==> src/rtl/vend_coin_driver_if.sv <==
// ---------------------------------------------------------------------------
// vend_coin_driver_if
//   Bundles the request, coin-bus, machine-response and result signals of the
//   vending-machine coin driver into one interface.
//
//   master : the coin driver itself.
//            It takes the request and the pr/ch response as inputs.
//            It drives the coin bus, the status outputs and the counters.
//   slave  : the environment.
//            It issues requests, models the machine's pr/ch response and
//            consumes the results.
//
//   Signals
//     start        request a transaction (accepted only while busy=0)
//     seq_len      number of coins, 1..MAX_COINS
//     seq_coins    packed coin codes; coin i sits at [2i+1:2i]
//     busy         transaction in progress
//     coin         coin bus: 00 none, 01 one unit, 10 two units
//     pr, ch       product-release / change-return from the machine
//     done         one-cycle end-of-transaction pulse
//     vend_seen    pr was seen during the transaction
//     change_seen  ch was seen during the transaction
//     result_ok    observed outcome matches the expected outcome
//     err_code     0 none, 1 bad request, 2 timeout, 3 early vend
//     vend_cnt     saturating count of transactions that ended with a vend
//     change_cnt   saturating count of transactions that ended with change
// ---------------------------------------------------------------------------
interface vend_coin_driver_if #(
  parameter int MAX_COINS = 4,
  parameter int CNT_W     = 8
);
  logic                   start;
  logic [2:0]             seq_len;
  logic [2*MAX_COINS-1:0] seq_coins;
  logic                   busy;
  logic [1:0]             coin;
  logic                   pr;
  logic                   ch;
  logic                   done;
  logic                   vend_seen;
  logic                   change_seen;
  logic                   result_ok;
  logic [1:0]             err_code;
  logic [CNT_W-1:0]       vend_cnt;
  logic [CNT_W-1:0]       change_cnt;

  modport master (
    input  start, seq_len, seq_coins, pr, ch,
    output busy, coin, done, vend_seen, change_seen, result_ok, err_code,
           vend_cnt, change_cnt
  );

  modport slave (
    output start, seq_len, seq_coins, pr, ch,
    input  busy, coin, done, vend_seen, change_seen, result_ok, err_code,
           vend_cnt, change_cnt
  );
endinterface

==> src/rtl/vend_coin_driver.sv <==
// ---------------------------------------------------------------------------
// vend_coin_driver
//   Customer-side initiator for the vending-machine coin interface.
//
//   Operation
//     On start it latches a coin sequence.
//     It drives one coin per clock onto the coin bus.
//     It then watches the machine's pr/ch response.
//     At the end it reports whether the response matched the amount paid.
//
//   State sequence
//     IDLE -> DRIVE -> WAIT -> FIN -> IDLE
//     A malformed request goes straight from IDLE to FIN.
//
//   Timing
//     FIN computes the results.
//     done, result_ok and the counters therefore become visible in the cycle
//     after FIN, when the FSM is back in IDLE.
//
//   Parameters
//     MAX_COINS  max coins per transaction (1..7)
//     PRICE      product price in coin units
//     TIMEOUT    WAIT cycles allowed for pr before giving up (>=2)
//     CNT_W      width of the statistics counters
//
//   Ports
//     clk     rising-edge clock
//     rstn    asynchronous active-low reset
//     io_bus  vend_coin_driver_if.master
//             Carries the request, coin bus, pr/ch and the results.
// ---------------------------------------------------------------------------
module vend_coin_driver #(
  parameter int MAX_COINS = 4,
  parameter int PRICE     = 3,
  parameter int TIMEOUT   = 8,
  parameter int CNT_W     = 8
) (
  input  logic                      clk,
  input  logic                      rstn,
  vend_coin_driver_if.master        io_bus
);

  localparam int SUM_W = $clog2(2*MAX_COINS+1);
  localparam int TMR_W = $clog2(TIMEOUT);
  localparam int SEQ_W = 2*MAX_COINS;

  localparam logic [2:0]       MAX_LEN  = 3'(MAX_COINS);
  localparam logic [SUM_W-1:0] PRICE_S  = SUM_W'(PRICE);
  localparam logic [TMR_W-1:0] TMR_LAST = TMR_W'(TIMEOUT-1);

  localparam logic [1:0] ERR_NONE    = 2'd0;
  localparam logic [1:0] ERR_BAD_REQ = 2'd1;
  localparam logic [1:0] ERR_TIMEOUT = 2'd2;
  localparam logic [1:0] ERR_EARLY   = 2'd3;

  typedef enum logic [1:0] {
    S_IDLE  = 2'd0,
    S_DRIVE = 2'd1,
    S_WAIT  = 2'd2,
    S_FIN   = 2'd3
  } state_t;

  // Codes 00 and 11 are not coins.
  function automatic logic coin_is_bad(input logic [1:0] code);
    return (code == 2'b00) || (code == 2'b11);
  endfunction

  // Value of a coin code in price units.
  function automatic logic [SUM_W-1:0] coin_value(input logic [1:0] code);
    logic [SUM_W-1:0] val;
    case (code)
      2'b01:   val = SUM_W'(1);
      2'b10:   val = SUM_W'(2);
      default: val = SUM_W'(0);
    endcase
    return val;
  endfunction

  // Saturating increment for the statistics counters.
  function automatic logic [CNT_W-1:0] sat_inc(input logic [CNT_W-1:0] val);
    logic [CNT_W-1:0] res;
    if (&val) begin
      res = val;
    end else begin
      res = val + CNT_W'(1);
    end
    return res;
  endfunction

  state_t             r_state;
  logic               r_busy;
  logic [1:0]         r_coin;
  logic [2:0]         r_len;
  logic [SEQ_W-1:0]   r_coins;
  logic [2:0]         r_idx;        // coins already put on the bus
  logic [SUM_W-1:0]   r_sum;
  logic [TMR_W-1:0]   r_timer;
  logic               r_vend_seen;
  logic               r_change_seen;
  logic [1:0]         r_err;
  logic               r_done;
  logic               r_result_ok;
  logic [CNT_W-1:0]   r_vend_cnt;
  logic [CNT_W-1:0]   r_change_cnt;

  logic               w_bad_code;
  logic               w_req_bad;
  logic [SEQ_W-1:0]   w_shifted;
  logic [1:0]         w_next_code;
  logic               w_coins_left;

  // Request validation: only the first seq_len codes have to be real coins.
  always_comb begin
    w_bad_code = 1'b0;
    for (int i = 0; i < MAX_COINS; i++) begin
      w_bad_code = w_bad_code |
                   ((3'(i) < io_bus.seq_len) & coin_is_bad(io_bus.seq_coins[2*i +: 2]));
    end
    w_req_bad = (io_bus.seq_len == 3'd0) | (io_bus.seq_len > MAX_LEN) | w_bad_code;
  end

  // Next coin to send: code at index r_idx of the latched sequence.
  always_comb begin
    w_shifted    = r_coins >> {r_idx, 1'b0};
    w_next_code  = w_shifted[1:0];
    w_coins_left = (r_idx < r_len);
  end

  // Transaction FSM with its registered outputs, flags and counters.
  always_ff @(posedge clk or negedge rstn) begin
    if (!rstn) begin
      r_state       <= S_IDLE;
      r_busy        <= 1'b0;
      r_coin        <= 2'b00;
      r_len         <= 3'd0;
      r_coins       <= '0;
      r_idx         <= 3'd0;
      r_sum         <= '0;
      r_timer       <= '0;
      r_vend_seen   <= 1'b0;
      r_change_seen <= 1'b0;
      r_err         <= ERR_NONE;
      r_done        <= 1'b0;
      r_result_ok   <= 1'b0;
      r_vend_cnt    <= '0;
      r_change_cnt  <= '0;
    end else begin
      r_done <= 1'b0;
      case (r_state)
        S_IDLE: begin
          r_coin <= 2'b00;
          if (io_bus.start) begin
            r_len         <= io_bus.seq_len;
            r_coins       <= io_bus.seq_coins;
            r_vend_seen   <= 1'b0;
            r_change_seen <= 1'b0;
            r_result_ok   <= 1'b0;
            r_timer       <= '0;
            r_busy        <= 1'b1;
            if (w_req_bad) begin
              r_err   <= ERR_BAD_REQ;
              r_sum   <= '0;
              r_idx   <= 3'd0;
              r_state <= S_FIN;
            end else begin
              // The first coin goes out on the edge that accepts the request.
              r_err   <= ERR_NONE;
              r_coin  <= io_bus.seq_coins[1:0];
              r_idx   <= 3'd1;
              r_sum   <= coin_value(io_bus.seq_coins[1:0]);
              r_state <= S_DRIVE;
            end
          end else begin
            r_busy <= 1'b0;
          end
        end

        S_DRIVE: begin
          r_vend_seen   <= r_vend_seen | io_bus.pr;
          r_change_seen <= r_change_seen | io_bus.ch;
          if (io_bus.pr && w_coins_left) begin
            // Machine vended before it was fully paid: abandon the rest.
            r_coin  <= 2'b00;
            r_err   <= ERR_EARLY;
            r_timer <= '0;
            r_state <= S_WAIT;
          end else if (w_coins_left) begin
            r_coin <= w_next_code;
            r_idx  <= r_idx + 3'd1;
            r_sum  <= r_sum + coin_value(w_next_code);
          end else begin
            r_coin  <= 2'b00;
            r_timer <= '0;
            r_state <= S_WAIT;
          end
        end

        S_WAIT: begin
          r_vend_seen   <= r_vend_seen | io_bus.pr;
          r_change_seen <= r_change_seen | io_bus.ch;
          r_coin        <= 2'b00;
          if (r_vend_seen) begin
            // This was the extra cycle after pr, kept only to catch a late ch.
            r_state <= S_FIN;
          end else if (io_bus.pr) begin
            r_state <= S_WAIT;
          end else if (r_timer == TMR_LAST) begin
            // No vend at all: an error only if enough was paid to expect one.
            if (r_sum >= PRICE_S) begin
              r_err <= ERR_TIMEOUT;
            end else begin
              r_err <= r_err;
            end
            r_state <= S_FIN;
          end else begin
            r_timer <= r_timer + TMR_W'(1);
          end
        end

        S_FIN: begin
          r_coin      <= 2'b00;
          r_done      <= 1'b1;
          r_result_ok <= (r_vend_seen == (r_sum >= PRICE_S)) &&
                         (r_change_seen == (r_sum > PRICE_S)) &&
                         (r_err == ERR_NONE);
          if (r_vend_seen) begin
            r_vend_cnt <= sat_inc(r_vend_cnt);
          end else begin
            r_vend_cnt <= r_vend_cnt;
          end
          if (r_change_seen) begin
            r_change_cnt <= sat_inc(r_change_cnt);
          end else begin
            r_change_cnt <= r_change_cnt;
          end
          r_busy  <= 1'b0;
          r_state <= S_IDLE;
        end

        default: begin
          r_coin  <= 2'b00;
          r_busy  <= 1'b0;
          r_state <= S_IDLE;
        end
      endcase
    end
  end

  assign io_bus.busy        = r_busy;
  assign io_bus.coin        = r_coin;
  assign io_bus.done        = r_done;
  assign io_bus.vend_seen   = r_vend_seen;
  assign io_bus.change_seen = r_change_seen;
  assign io_bus.result_ok   = r_result_ok;
  assign io_bus.err_code    = r_err;
  assign io_bus.vend_cnt    = r_vend_cnt;
  assign io_bus.change_cnt  = r_change_cnt;

endmodule
==> src/flat_wrapper.sv <==
// flat-port wrapper written by rule: the top's interface ports become plain ports
module vend_coin_driver_flat 
#(
  parameter int MAX_COINS = 4,
  parameter int PRICE     = 3,
  parameter int TIMEOUT   = 8,
  parameter int CNT_W     = 8
)
  (clk, rstn, io_bus_start, io_bus_seq_len, io_bus_seq_coins, io_bus_pr, io_bus_ch, io_bus_busy, io_bus_coin, io_bus_done, io_bus_vend_seen, io_bus_change_seen, io_bus_result_ok, io_bus_err_code, io_bus_vend_cnt, io_bus_change_cnt);
  vend_coin_driver_if #(.MAX_COINS(MAX_COINS), .CNT_W(CNT_W)) io_bus_i ();
  input  logic clk;
  input  logic rstn;
  input wire logic [$bits(io_bus_i.start)-1:0] io_bus_start;
  input wire logic [$bits(io_bus_i.seq_len)-1:0] io_bus_seq_len;
  input wire logic [$bits(io_bus_i.seq_coins)-1:0] io_bus_seq_coins;
  input wire logic [$bits(io_bus_i.pr)-1:0] io_bus_pr;
  input wire logic [$bits(io_bus_i.ch)-1:0] io_bus_ch;
  output wire logic [$bits(io_bus_i.busy)-1:0] io_bus_busy;
  output wire logic [$bits(io_bus_i.coin)-1:0] io_bus_coin;
  output wire logic [$bits(io_bus_i.done)-1:0] io_bus_done;
  output wire logic [$bits(io_bus_i.vend_seen)-1:0] io_bus_vend_seen;
  output wire logic [$bits(io_bus_i.change_seen)-1:0] io_bus_change_seen;
  output wire logic [$bits(io_bus_i.result_ok)-1:0] io_bus_result_ok;
  output wire logic [$bits(io_bus_i.err_code)-1:0] io_bus_err_code;
  output wire logic [$bits(io_bus_i.vend_cnt)-1:0] io_bus_vend_cnt;
  output wire logic [$bits(io_bus_i.change_cnt)-1:0] io_bus_change_cnt;
  assign io_bus_i.start = io_bus_start;
  assign io_bus_i.seq_len = io_bus_seq_len;
  assign io_bus_i.seq_coins = io_bus_seq_coins;
  assign io_bus_i.pr = io_bus_pr;
  assign io_bus_i.ch = io_bus_ch;
  assign io_bus_busy = io_bus_i.busy;
  assign io_bus_coin = io_bus_i.coin;
  assign io_bus_done = io_bus_i.done;
  assign io_bus_vend_seen = io_bus_i.vend_seen;
  assign io_bus_change_seen = io_bus_i.change_seen;
  assign io_bus_result_ok = io_bus_i.result_ok;
  assign io_bus_err_code = io_bus_i.err_code;
  assign io_bus_vend_cnt = io_bus_i.vend_cnt;
  assign io_bus_change_cnt = io_bus_i.change_cnt;
  vend_coin_driver #(.MAX_COINS(MAX_COINS), .PRICE(PRICE), .TIMEOUT(TIMEOUT), .CNT_W(CNT_W)) u_core (.clk(clk), .rstn(rstn), .io_bus(io_bus_i));
endmodule
==> config.mk <==
export PLATFORM = ihp-sg13g2
export DESIGN_NAME = vend_coin_driver_flat
export DESIGN_NICKNAME = d
export VERILOG_FILES = /design/src/rtl/vend_coin_driver_if.sv /design/src/rtl/vend_coin_driver.sv /design/src/flat_wrapper.sv
export SDC_FILE = /design/constraint.sdc
export NUM_CORES = 1
export LEC_CHECK = 0
export BUFFER_PORTS_ARGS = -buffer_cell sg13g2_buf_4
export CAP_MARGIN = 30
export CORE_ASPECT_RATIO = 1.4
export CORE_MARGIN = 20
export CORE_UTILIZATION = 45
export DETAILED_ROUTE_END_ITERATION = 6
export PLACE_DENSITY = 0.75
export SYNTH_ARGS = -nofsm -noshare
export SYNTH_HDL_FRONTEND = slang
export SYNTH_SLANG_ARGS = --single-unit
==> constraint.sdc <==
create_clock -name clk -period 1.3 [get_ports clk]
set_input_delay 0.195 -clock clk [delete_from_list [all_inputs] [get_ports clk]]
set_output_delay 0.195 -clock clk [all_outputs]
set_load 0.005 [all_outputs]
## After elaboration in Yosys (flattened, before gate mapping)

Cells that the tools add are included.

- Equal/unequal tests: 25
- Order comparisons: 8
- Bitwise logic cells: 13
- $add $sub $neg: 5
- Muxes and demuxes: 50
- Reductions and logical operators: 31
- Divide/modulo/power cells: 0
- Shifts and indexed selects: 1
- Multiply operators: 0

Operators by type and width:

| cell | number |
|---|---|
| 2-bit two-way mux | 17 |
| 4-bit two-way mux | 7 |
| 3-bit two-way mux | 9 |
| 8-bit by 1-bit adder with 8-bit output (second input constant) | 2 |
| 2-bit == test (second input constant) | 8 |
| 8-bit AND reduction | 2 |
| 2-bit logical NOT | 6 |
| 2-bit one-hot mux with 3 select lines | 2 |
| 2-bit inequality test (second input constant) | 5 |
| 3-bit one-hot mux with 3 select lines | 1 |
| 3-bit AND reduction | 3 |
| 2-bit by 1-bit inequality test with 1-bit output (second input constant) | 4 |
| 1-bit one-hot mux with 2 select lines | 4 |
| 2-bit one-hot mux with 2 select lines | 2 |
| 2-bit one-hot mux with 4 select lines | 1 |
| 4-bit one-hot mux with 2 select lines | 1 |
| 8-bit by 4-bit right shift with 2-bit output | 1 |
| 1-bit bitwise OR | 7 |
| 7-bit AND reduction | 1 |
| 3-bit by 1-bit adder with 3-bit output (second input constant) | 2 |
| 2-bit by 1-bit == test with 1-bit output (second input constant) | 3 |
| 1-bit by 3-bit less-than comparator with 1-bit output (first input constant) | 2 |
| 2-bit by 3-bit less-than comparator with 1-bit output (first input constant) | 2 |
| 3-bit one-hot mux with 2 select lines | 1 |
| other kinds (21) | 40 |

- Bits in read-only memories: 0
- Memories: 0
- Register bits after elaboration: 48
- Output and inout bits: 25
- Bits in latches: 0
- Memory bits (writable): 0
- Logic and storage cells: 148

## Depth between registers and ports, before layout

Gate-level depths: netlist of run 1.

- Word-level depth: 10
- Gate-level depth with buffers: 7
- Gate-level depth less buffers: 7

## Worst setup path before layout of run 1

OpenSTA, ideal clock, no wires.

- Path type: register to register
- Start point: register u_core.r_idx[0]
- End point: register u_core.r_sum[3]
- Clock period less this slack: 1111 ps
- Data arrival time: 994 ps
- Slack: 189 ps
- Stages on the path, launching flop included: 8
- Path through: dfrbpq_1 -> buf_16 -> mux4_1 -> inv_1 -> a22oi_1 -> a21oi_2 -> nand4_1 -> mux2_1

- Longest elaborated chain between the ends: 10

RTL lines:

| item | line | source |
|---|---|---|
| start, declared | vend_coin_driver.sv:95 | `logic [2:0] r_idx;` |
| start signal, assigned | vend_coin_driver.sv:189 | `r_idx <= r_idx + 3'd1;` |
| 8-bit by 4-bit right shift with 2-bit output | vend_coin_driver.sv:124 | `w_shifted = r_coins >> {r_idx, 1'b0};` |
| 2-bit == test / 2-bit by 1-bit == test with 1-bit output (equally long branches) | vend_coin_driver.sv:71 | `case (code)` |
| 2-bit one-hot mux with 2 select lines | vend_coin_driver.sv:71 |  |
| 4-bit two-way mux | vend_coin_driver.sv:187 | `end else if (w_coins_left) begin` |
| 4-bit two-way mux | vend_coin_driver.sv:181 | `if (io_bus.pr && w_coins_left) begin` |
| 4-bit two-way mux | vend_coin_driver.sv:149 | `case (r_state)` |
| 4-bit adder | vend_coin_driver.sv:190 | `r_sum <= r_sum + coin_value(w_next_code);` |
| 4-bit two-way mux | vend_coin_driver.sv:187 |  |
| 4-bit two-way mux | vend_coin_driver.sv:181 |  |
| 4-bit one-hot mux with 2 select lines | vend_coin_driver.sv:149 |  |
| end signal, assigned | vend_coin_driver.sv:170 | `r_sum <= coin_value(io_bus.seq_coins[1:0]);` |
| end signal, assigned | vend_coin_driver.sv:190 |  |
| end, declared | vend_coin_driver.sv:96 | `logic [SUM_W-1:0] r_sum;` |

Parallel ways exist; a longest one is shown, timed or not. The select of a mux whose other input is x is not followed.
A chain may end at the register's enable or synchronous reset.

## Worst setup path after layout of run 1

- Start point: register u_core.r_state[1]
- End point: register u_core.r_sum[3]

- Longest elaborated chain between the ends: 3

RTL lines:

| item | line | source |
|---|---|---|
| start, declared | vend_coin_driver.sv:90 | `state_t r_state;` |
| start signal, assigned | vend_coin_driver.sv:132 | `r_state <= S_IDLE;` |
| start signal, assigned | vend_coin_driver.sv:164 | `r_state <= S_FIN;` |
| start signal, assigned | vend_coin_driver.sv:171 | `r_state <= S_DRIVE;` |
| 2-bit by 1-bit == test with 1-bit output / 2-bit logical NOT (equally long branches) | vend_coin_driver.sv:149 |  |
| 2-bit by 1-bit inequality test with 1-bit output (no source line) (tied with other cells) | -- |  |
| 4-bit AND reduction (no source line) | -- |  |

Parallel ways exist; a longest one is shown, timed or not.

==> results of run 1 <==
## how the worst max path moves through the flow
stage	from	to	slack, ns	cells past startpoint
finish	u_core.r_state[1]$_DFFE_PN0P_	u_core.r_sum[3]$_DFFE_PN0P_	0.07	6
global route	u_core.r_state[1]$_DFFE_PN0P_	u_core.r_sum[3]$_DFFE_PN0P_	0.01	6
CTS	u_core.r_idx[0]$_DFFE_PN0P_	u_core.r_sum[3]$_DFFE_PN0P_	0.05	6
detailed placement	u_core.r_idx[0]$_DFFE_PN0P_	u_core.r_sum[3]$_DFFE_PN0P_	0.07	6
global placement	u_core.r_idx[0]$_DFFE_PN0P_	u_core.r_sum[3]$_DFFE_PN0P_	0.09	6
floorplan	u_core.r_idx[0]$_DFFE_PN0P_	u_core.r_sum[3]$_DFFE_PN0P_	0.19	7
## per-stage QoR
stage                     instance area, um2   util
after detailed placement                5120  0.537
after floorplan                         4490      -
final                                   5250  0.551
after CTS                               5250  0.551
after global placement                  5120  0.537
after global routing                    5250  0.551
## layer usage
metal	vias up	global-route usage
Metal4	0	0
Metal3	39	0.0723
Metal5	-	0
Metal2	820	0.165
Metal1	1014	-
## kinds of logic (layout without fill, tap and decap cells)
| group | Yosys count | count (layout) |
|---|---|---|
| xor+xnor | 19 | 19 |
| buf+inv | 20 | 76 |
| mux | 15 | 15 |
| simple gates | 102 | 102 |
| compound gates | 47 | 47 |
| flops | 48 | 48 |
## layout make-up
class | count | area [um2] | share of cell area
Clock buffer | 9 | 131 | 0.0249
Inverter | 16 | 88.9 | 0.0169
Multi-Input combinational cell | 183 | 1980 | 0.377
Sequential cell | 48 | 2350 | 0.448
Timing Repair Buffer | 51 | 699 | 0.133
## sequential cells by signal, summed over array words and instances, names as in the netlist, 2 cells and up
| register | cells |
|---|---|
| u_core.r_state | 2 |
| u_core.io_bus.coin | 2 |
| u_core.io_bus.err_code | 2 |
| u_core.r_timer | 3 |
| u_core.io_bus.vend_cnt | 8 |
| u_core.r_idx | 3 |
| u_core.io_bus.change_cnt | 8 |
| u_core.r_coins | 8 |
| u_core.r_len | 3 |
| u_core.r_sum | 4 |
## repair_timing
item	4_1_cts	5_1_grt
setup endpoints to repair	0	2
resized for setup	0	2
hold endpoints to repair	0	0
## worst max-delay path, cell delays in order, from the launching register on
cell and delay, ns:
dfrbpq_1 0.26, nand2b_2 0.19, or2_1 0.13, a21o_1 0.15, a21oi_2 0.08, nand4_1 0.14
mux2_1 0.16
## power breakdown
group,switching (W),internal [W]
Sequential,0.000372,0.00276
Combinational,0.000640,0.000850
Clock,0.000295,0.000254
Total,0.00131,0.00386
## cell usage in the layout (no fill, tap or decap), types with 2 or more instances in the layout
cell / instances
nand2b_1: 6
and2_1: 12
buf_4: 49
dfrbpq_1: 47
buf_1: 6
nand2_2: 2
o21ai_1: 11
buf_8: 2
nand2_1: 20
xnor2_1: 13
xor2_1: 6
mux4_1: 3
nor2b_1: 9
a22oi_1: 8
nor3_1: 8
or2_1: 3
a21oi_1: 19
a21oi_2: 3
mux2_1: 12
a21o_1: 4
buf_2: 3
inv_1: 15
nor2_1: 22
nand4_1: 2
a221oi_1: 2
nand3_1: 10
==> key figures, run 1 <==
Critical path
  • Crit Path Max Fanout: 8
  • R2r endpoint: u_core.r_sum[3]$_DFFE_PN0P_
  • CP Data Arrival Time: 1.34 ns
  • Worst setup EP type: register
  • Reg2Reg Depth: 6
  • Crit Path Class: reg2reg
  • Startpoint Class: register
  • Reg2reg start: u_core.r_state[1]$_DFFE_PN0P_
  • R2r setup slk: around 0.074 ns
  • Critical Path RT: 1.41 ns

Synthesis
  • Synth top area cells: dfrbpq_1, mux2_1, xnor2_1, a21oi_1, nor2_1
  • Mux contribution to synthesized area: 0.0739
  • Commonest cells post-synth: dfrbpq_1, nor2_1, nand2_1
  • Most common cell in the netlist: dfrbpq_1
  • XOR/XNOR Fraction of Synth Area: 0.0614
  • Ys flop type: dfrbpq_1
  • Average cell area after synthesis: 17.9 um2
  • Dominant combinational cell family by area after synthesis: simple AND/OR/NAND/NOR gates
  • Post-Synthesis Cell Area: 0.00449 mm2
  • Post-synth net total: 267
  • Sequential area share after synthesis: 0.523
  • Simple-gate portion of the synthesized area: 0.197
  • Largest area contributor in the netlist: dfrbpq_1
  • Synthesis-stage register bit count: 48
  • Synth warn: 1
  • Mapped Cells: 251
  • Synth top area share: 0.523
  • Compound-gate portion of the synthesized area: 0.107
  • Synth cell types: 34

Placement
  • Port buffer count: 40
  • DP HPWL: roughly 5900 um
  • GPL Wtd Cong: 0.491
  • Placed Cells: 298
  • Pre-CTS setup slack: approximately 0.067 ns

Detailed routing
  • WL Metal3: 2870 um
  • Routed wire length: around 7500 um
  • WL per Instance: 24.5 um
  • Total number of vias: 1873
  • Max Used Layer: Metal4
  • Post-route ant nets: 0
  • DRT Metal2 WL: roughly 4400 um
  • First-pass DRT Iterations: 4
  • DRC Markers: 0
  • DRT iter0 DRCs: 101
  • DR WL Metal4: 254 um
  • Post-DR vias/cell: 6.10

Global route
  • Grt ovf: 0
  • Initial antenna violation count: 0
  • Vias in the first global route: 1883
  • Global-route wire length before repair: 12200 um
  • GRT Total Usage: 0.0559
  • Largest net degree at the start of global routing: 9

STA
  • Max-fanout violation count: 0
  • Clk_skew: 0.00476 ns
  • Worst slew pin tran: about 0.23 ns
  • Fin Hold WS: 0.134 ns
  • RSZ-0062 raised after global routing: no
  • Final critical-path share of the clock period: 0.943
  • Finish-stage setup viols: 0
  • Slew margin rel.: 0.908
  • Fin. max-slew vios: 0
  • Final worst setup slack: 0.0742 ns
  • Tmin final: 1.23 ns
  • Hold Fails Final Rpt: 0
  • Setup TNS: 0 ns
  • Fmax: around 800 MHz

Clock network
  • Clock tree from TritonCTS: built
  • CTS buffer count: 9
  • Clk buf depth: 2
  • Clk sinks: 48
  • Clk pin slew, worst setup/hold paths: 0.05 ns
  • Worst-skew pair later-pin latency: 0.23 ns
  • Clk root buf: buf_4
  • H-tree levels: 3
  • Cts hold-fix bufs: 0
  • Post-CTS Setup Bufs: 0

Finish
  • Non-filler cells, final: 307
  • Layout cell share with drive strength beyond 1: 0.208
  • NumNets Final: 325
  • Synth-to-layout area growth: 16.9%
  • FILL cells: 520
  • Inserted Diodes: 0

Outcome
  • Status: finished clean

Power
  • Total power: 0.00517 W
  • Peak supply drop: roughly 8500 uV
  • LEAKAGE: 301 nW
  • Power Density: 984 mW/mm2

Floorplan
  • IO Count: 41
  • Die Span X: around 120 um
  • Tapcells: 0
  • Die Outline Area: 0.0197 mm2
  • Initial Utilization: 0.472
  • Die Y-Extent: 158 um
  • Core ar.: 0.00953 mm2
  • Number of cell rows: 30

Min path
  • Min-delay src: io_bus_seq_len[2]
  • Hold depth: 3
  • Hold EP: u_core.r_len[2]$_DFFE_PN0P_
  • Worst Hold Class: in2reg

Flow run
  • Max-cap violations: 0
Note: power is estimated with default switching activity, not from simulation.
==> inputs of run 2 (changes only) <==
- PLACE_DENSITY: 0.75 -> 0.77
- clock period: 1.3 -> 1.08 ns (I/O delays scaled with it)
==> run 2 against run 1 <==
- the flow now finishes with violations (negative setup slack)
- routed wire length rose by 6.8%
- non-clock buffer count rose by 36
- register-to-register slack got worse by 0.11 ns
- combinational power rose by 42%
- fmax rose by 10%
- utilization rose by 4.1 points
- hold slack got worse by 0.038 ns
- cell area rose by 7.5%
- flip-flop and latch count did not move
- global-route usage rose by 0.33 points
- cell count rose by 14%
- critical endpoint is now u_core.r_sum[2]$_DFFE_PN0P_
- largest cell class unchanged
- largest power group unchanged
- highest routed layer unchanged
==> key figures, run 2 (synthesis results as in run 1) <==
Min path
  • Worst Hold Class: in2reg
  • Hold depth: 3 (unchanged)

Floorplan
  • Die Outline Area: 0.0197 mm2 (unchanged)
  • Die Span X: 124 um (unchanged)
  • Initial Utilization: 0.472 (unchanged)
  • Die Y-Extent: 158 um (unchanged)
  • IO Count: 41 (unchanged)
  • Tapcells: 0 (unchanged)
  • Number of cell rows: 30 (unchanged)
  • Core ar.: 0.00953 mm2 (unchanged)

Detailed routing
  • Post-route ant nets: 0 (unchanged)
  • Post-DR vias/cell: 5.84 (-4.2%)
  • First-pass DRT Iterations: 4 (unchanged)
  • Routed wire length: 8050 um (+6.8%)
  • Total number of vias: 2045 (+9.2%)
  • DRC Markers: 0 (unchanged)
  • DRT iter0 DRCs: 82 (-19%)
  • WL per Instance: 23.0 um (-6.3%)

Critical path
  • Crit Path Class: reg2reg
  • Crit Path Max Fanout: 5 (-3)
  • Worst setup EP type: register
  • Startpoint Class: register
  • CP Data Arrival Time: 1.23 ns (-0.11 ns)
  • Critical Path RT: 1.20 ns (-0.21 ns)
  • Reg2Reg Depth: 7 (+1)

STA
  • Slew margin rel.: 0.911 (+0.00317)
  • Finish-stage setup viols: 2 (+2)
  • Fin Hold WS: 0.0960 ns (-0.0381 ns)
  • Hold Fails Final Rpt: 0 (unchanged)
  • Tmin final: 1.11 ns (-0.114 ns)
  • Final critical-path share of the clock period: 1.03 (+0.0862)
  • Fmax: 900 MHz (+10%)
  • Final worst setup slack: -0.0314 ns (-0.106 ns)
  • Max-fanout violation count: 0 (unchanged)
  • Setup TNS: -0.0580 ns (-0.0580 ns)
  • Worst slew pin tran: 0.223 ns (-0.00796 ns)
  • Clk_skew: 0.00363 ns (-0.00114 ns)
  • RSZ-0062 raised after global routing: yes
  • Fin. max-slew vios: 0 (unchanged)

Finish
  • Non-filler cells, final: 350 (+14%)
  • Most frequent cells in the layout: buf_4, buf_1, dfrbpq_1, nor2_1
  • Post-layout util: 0.593 (+0.0413)
  • NumNets Final: 361 (+11%)
  • Synth-to-layout area growth: 25.6%
  • Inserted Diodes: 0 (unchanged)
  • FILL cells: 498 (-4.2%)
  • Layout cell share with drive strength beyond 1: 0.223 (+0.0144)

Flow run
  • Max-cap violations: 0 (unchanged)

Global route
  • Initial antenna violation count: 0 (unchanged)
  • Global-route wire length before repair: 12900 um (+6.4%)
  • Grt ovf: 0 (unchanged)
  • Vias in the first global route: 2099 (+11%)
  • Largest net degree at the start of global routing: 9 (unchanged)
  • GRT Total Usage: 0.0592 (+0.00333)

Power
  • Int Pwr: 0.00494 W (+28%)
  • LEAKAGE: 280 nW (-6.8%)
  • Part of the power in the clock network: 0.115 (+0.009)
  • Seq pwr share: 0.567 (-0.039)
  • Sw frac: 0.256 (+0.00305)
  • Power Density: 1180 mW/mm2 (+20%)
  • Peak supply drop: 11800 uV (+39%)
  • Psw: 0.00170 W (+30%)
  • Combinational power share: 0.318 (+0.030)

Placement
  • GPL Wtd Cong: 0.495 (+0.84%)
  • DP HPWL: 6420 um (+8.2%)
  • Placed Cells: 328 (+10%)
  • Port buffer count: 40 (unchanged)

Outcome
  • Failing checks: negative setup slack
  • Status: finished with violations

Clock network
  • Clock tree from TritonCTS: built
  • Clk pin slew, worst setup/hold paths: 0.05 ns (about the same)
  • Cts hold-fix bufs: 0 (unchanged)
  • Clk root buf: buf_4
  • CTS buffer count: 9 (unchanged)
  • Clk buf depth: 2 (unchanged)
  • Clk sinks: 48 (unchanged)
  • Worst-skew pair later-pin latency: 0.23 ns (about the same)
  • H-tree levels: 3 (unchanged)
-- run 2: worst paths after layout --
kind                                                       startpoint                                       to  slack [ns]
worst max-delay path                      u_core.r_idx[0]$_DFFE_PN0P_              u_core.r_sum[2]$_DFFE_PN0P_       -0.03
worst min-delay path                                io_bus_seq_len[2]              u_core.r_len[2]$_DFFE_PN0P_         0.1
worst max register to register            u_core.r_idx[0]$_DFFE_PN0P_              u_core.r_sum[2]$_DFFE_PN0P_       -0.03
worst min register to register  u_core.io_bus.vend_cnt[5]$_DFFE_PN0P_    u_core.io_bus.vend_cnt[5]$_DFFE_PN0P_        0.29
max in group asynchronous                                        rstn  u_core.io_bus.change_cnt[7]$_DFFE_PN0P_        0.65
min in group asynchronous                                        rstn    u_core.io_bus.vend_cnt[5]$_DFFE_PN0P_        0.26
-- run 2: per-layer routing --
metal	global-route usage	wire length (um)
Metal5	0	0
Metal4	0	68
Metal3	0.0832	3280
Metal2	0.166	4700
-- run 2: per-stage QoR --
| stage | worst slack (ns) | power, W | cell area, um2 |
|---|---|---|---|
| 6_report | -0.0314 | 0.00664 | 5650 |
| 2_1_floorplan | 0.0170 | 0.00490 | 4500 |
| 4_1_cts | -0.0349 | 0.00650 | 5510 |
| 3_5_place_dp | -0.0487 | 0.00572 | 5320 |
| 3_3_place_gp | -0.00307 | 0.00566 | 5320 |
| 5_1_grt | -0.0769 | 0.00700 | 5650 |
-- run 2: power groups by stage --
stage               Sequential, W  Clock, W  Combinational [W]
floorplan                 0.00365         0            0.00125
global placement          0.00375         0            0.00191
detailed placement        0.00377         0            0.00195
CTS                       0.00375  0.000787            0.00197
global route              0.00383  0.000849            0.00232
finish                    0.00376  0.000764            0.00211
-- run 2: final cells by class --
cell class | count | area, um2 | share of cell area
clock buffer | 16 | 181 | 0.0321
inverter | 16 | 88.9 | 0.0157
sequential | 48 | 2360 | 0.418
multi-input combinational | 183 | 2030 | 0.359
timing repair buffer | 87 | 989 | 0.175
-- run 2: worst max-delay path, stage by stage, from the launching register on --
cell      delay [ns]
dfrbpq_2        0.25
mux4_1          0.25
inv_1           0.04
a22oi_1         0.10
buf_1           0.11
nor4_2          0.10
xnor2_1         0.11
nor2_1          0.04
-- run 2: repair_timing --
item	4_1_cts	5_1_grt
setup buffers	1	5
gates resized for setup	2	16
pin swaps	1	8
hold endpoints to repair	0	0
setup endpoints to repair	4	12
==> inputs of run 3 (changes only) <==
- ABC_AREA: default -> 1
- PLACE_DENSITY: 0.77 -> 0.78
==> run 3 against run 2 <==
- the run still ends with negative setup slack unresolved
- sequential power is 1% lower
- register-to-register slack better by 0.03 ns
- combinational power is 23% higher
- hold slack worse by 0.0021 ns
- sequential share of layout area is 0.38 points higher
- global-route usage is 0.22 points lower
- first-iteration DRC count is 3.7% higher
- critical path depth is 1 higher
- largest power group unchanged
==> key figures, run 3 <==
Outcome
  • Status: finished with violations
  • Failing checks: negative setup slack

Critical path
  • Critical Path RT: 1.19 ns (about the same)
  • Crit Path Class: reg2reg
  • R2r endpoint: u_core.io_bus.err_code[0]$_DFFE_PN0P_
  • R2r setup slk: -0.006 ns (+0.03 ns)
  • Worst path bufs/invs: 1 (-1)
  • Crit path cell chain: nor2_2 > a21oi_2 > o21ai_1 > buf_1 > nor3_2 > nor2b_2 > nand3_1 > o21ai_1
  • Crit path max-delay cell type: dfrbpq_2
  • Top Family by Delay on Critical Path: simple AND/OR/NAND/NOR gates
  • CP max stage delay: 0.23 ns (-0.02 ns)
  • CP Data Arrival Time: 1.19 ns (-0.04 ns)
  • Reg2Reg Depth: 8 (+1)
  • Worst setup EP type: register
  • Reg2reg start: u_core.r_state[1]$_DFFE_PN0P_
  • Most frequent CP cell: o21ai_1
  • Crit Path Max Fanout: 5 (unchanged)
  • Startpoint Class: register

Global route
  • Grt ovf: 0 (unchanged)
  • Initial antenna violation count: 0 (unchanged)
  • Largest net degree at the start of global routing: 9 (unchanged)
  • Vias in the first global route: 1970 (-6.1%)
  • Global-route wire length before repair: 12100 um (-6.2%)
  • GRT Total Usage: 0.0570 (-0.00222)

STA
  • Hold Fails Final Rpt: 0 (unchanged)
  • Clk_skew: 0.00621 ns (+0.00259 ns)
  • Fin. max-slew vios: 0 (unchanged)
  • Finish-stage setup viols: 2 (unchanged)
  • Final critical-path share of the clock period: 1.01 (-0.0236)
  • Max-fanout violation count: 0 (unchanged)
  • RSZ-0062 raised after global routing: yes
  • Tmin final: 1.09 ns (-0.0255 ns)
  • Final worst setup slack: -0.00587 ns (+0.0255 ns)
  • Fmax: 921 MHz (+2.4%)
  • Slew margin rel.: 0.918 (+0.00688)
  • Worst slew pin tran: 0.206 ns (-0.0173 ns)
  • Fin Hold WS: 0.0939 ns (-0.00210 ns)

Detailed routing
  • WL Metal3: 3170 um (-3.3%)
  • First-pass DRT Iterations: 4 (unchanged)
  • DRT iter0 DRCs: 85 (+3.7%)
  • Post-route ant nets: 0 (unchanged)
  • DRC Markers: 0 (unchanged)
  • Total number of vias: 2115 (+3.4%)
  • DRT Metal2 WL: 4530 um (-3.6%)
  • WL per Instance: 21.5 um (-6.6%)
  • Routed wire length: 8140 um (+1.2%)
  • Post-DR vias/cell: 5.58 (-4.5%)
  • DR WL Metal4: 443 um (+550%)

Floorplan
  • Die Outline Area: 0.0193 mm2 (-2.0%)
  • Die Y-Extent: 157 um (-1.0%)
  • Number of cell rows: 30 (unchanged)
  • Core ar.: 0.00942 mm2 (-1.1%)
  • Tapcells: 0 (unchanged)
  • Initial Utilization: 0.464 (-0.00784)
  • Die Span X: 123 um (-0.95%)
  • IO Count: 41 (unchanged)

Synthesis
  • Post-Synthesis Cell Area: 0.00437 mm2 (-2.8%)
  • Most common cell in the netlist: dfrbpq_1
  • Average cell area after synthesis: 15.9 um2 (-11%)
  • Synthesis-stage register bit count: 48 (unchanged)
  • Post-synth net total: 291 (+9.0%)
  • Largest area contributor in the netlist: dfrbpq_1
  • Synth cell types: 26 (-24%)
  • Synth top area cells: dfrbpq_1, nand2_1, nor2_1, inv_1, a21oi_1
  • Synth top area share: 0.538 (+0.0150)
  • Commonest cells post-synth: dfrbpq_1, inv_1, nand2_1
  • Sequential area share after synthesis: 0.538 (+0.0150)
  • Mapped Cells: 275 (+9.6%)
  • Synth warn: 1 (unchanged)
  • Ys flop type: dfrbpq_1

Power
  • LEAKAGE: 269 nW (-4.2%)
  • Power Density: 1250 mW/mm2 (+6.1%)
  • Total power: 0.00699 W (+5.2%)
  • Peak supply drop: 10900 uV (-7.8%)

Finish
  • NumNets Final: 397 (+10%)
  • Commonest non-fill, non-tap cell in the layout: buf_4
  • Non-filler cells, final: 379 (+8.3%)
  • Most frequent cells in the layout: buf_4, buf_1, dfrbpq_1, inv_1, nand2_1
  • Post-layout util: 0.595 (+0.00184)
  • Inserted Diodes: 0 (unchanged)
  • Post-Layout Inst Area: 0.00560 mm2 (-0.84%)
  • Layout cell share with drive strength beyond 1: 0.274 (+0.0515)
  • FILL cells: 525 (+5.4%)
  • Synth-to-layout area growth: 28.2%

Clock network
  • Worst-skew pair later-pin latency: 0.23 ns (about the same)
  • Clk buf depth: 2 (unchanged)
  • Clock tree from TritonCTS: built
  • Clk root buf: buf_4
  • CTS buffer count: 9 (unchanged)
  • Clk pin slew, worst setup/hold paths: 0.05 ns (about the same)
  • Cts hold-fix bufs: 0 (unchanged)
  • Clk sinks: 48 (unchanged)
  • H-tree levels: 3 (unchanged)

Min path
  • Worst Hold Class: in2reg
  • Hold depth: 2 (-1)
  • Hold EP: u_core.io_bus.vend_seen$_DFFE_PN0P_
  • Min-delay src: io_bus_start

Placement
  • GPL Wtd Cong: 0.526 (+6.3%)
  • Port buffer count: 40 (unchanged)
  • Placed Area: 0.00526 mm2 (-1.0%)
  • DP HPWL: 6290 um (-1.9%)
  • Placed Cells: 355 (+8.2%)

Flow run
  • Max-cap violations: 0 (unchanged)
## run 3: cell count changes after synthesis, sizes merged, moves of 6 or more
| cell | delta |
|---|---|
| nor2 | +14 |
| mux2 | -8 |
| nand3 | +8 |
| o21ai | +6 |
| inv | +23 |
| and2 | -11 |
| nand2 | +19 |
## run 3: worst reg2reg max path: stages, from the launching register on
cell	delay [ns]
dfrbpq_2	0.23
nor2_2	0.07
a21oi_2	0.08
o21ai_1	0.08
buf_1	0.10
nor3_2	0.09
nor2b_2	0.15
nand3_1	0.11
o21ai_1	0.05
## run 3: worst max-delay path by stage
stage | from | endpoint | cells after the start | slack, ns
after detailed placement | u_core.r_idx[0]$_DFFE_PN0P_ | u_core.r_timer[1]$_DFFE_PN0P_ | 9 | -0.06
final | u_core.r_state[1]$_DFFE_PN0P_ | u_core.io_bus.err_code[0]$_DFFE_PN0P_ | 8 | -0.006
after global placement | io_bus_seq_coins[2] | u_core.r_idx[0]$_DFFE_PN0P_ | 8 | -0.03
after floorplan | u_core.r_idx[0]$_DFFE_PN0P_ | u_core.r_sum[2]$_DFFE_PN0P_ | 8 | 0.04
after CTS | u_core.r_idx[0]$_DFFE_PN0P_ | u_core.r_sum[3]$_DFFE_PN0P_ | 9 | 0.001
after global routing | u_core.r_state[0]$_DFFE_PN0P_ | u_core.r_sum[3]$_DFFE_PN0P_ | 10 | -0.1
## run 3: what timing repair did
action                     4_1_cts  5_1_grt
gates resized for setup          6       21
cloned                           0        0
setup buffers                    2       14
setup endpoints to repair        9       22
pin swaps                        1       15
## run 3: kinds of logic after synthesis
| kind of cell | count (synthesis) | share of synthesized area |
|---|---|---|
| buffers and inverters | 41 | 0.0552 |
| multiplexers | 4 | 0.0166 |
| AO/OA/AOI/OAI | 49 | 0.110 |
| XOR/XNOR | 15 | 0.0498 |
| flip-flops | 48 | 0.538 |
| AND/OR/NAND/NOR | 118 | 0.230 |
## run 3: through the flow
stage	TNS, ns	worst slack (ns)
floorplan	0	0.0435
CTS	0	0.00127
global route	-0.764	-0.0959
global placement	-0.0401	-0.0257
detailed placement	-0.303	-0.0633
finish	-0.00936	-0.00587
## run 3: power by group
| group | total (W) | switching (W) | internal [W] |
|---|---|---|---|
| Sequential | 0.00372 | 0.000304 | 0.00341 |
| Combinational | 0.00259 | 0.00132 | 0.00127 |
| Clock | 0.000678 | 0.000371 | 0.000306 |
| Total | 0.00699 | 0.00200 | 0.00499 |
## run 3: metal layers
metal | track usage | part of all wire
Metal2 | 0.159 | 0.56
Metal4 | 0 | 0.054
Metal3 | 0.0803 | 0.39
Metal5 | 0 | 0
## run 3: final cells by class
| type | instances | area (um2) | share of cell area |
|---|---|---|---|
| inverter | 39 | 230 | 0.0412 |
| multi-input combinational | 186 | 1860 | 0.331 |
| sequential | 48 | 2360 | 0.422 |
| clock buffer | 9 | 131 | 0.0233 |
| timing repair buffer | 97 | 1020 | 0.182 |
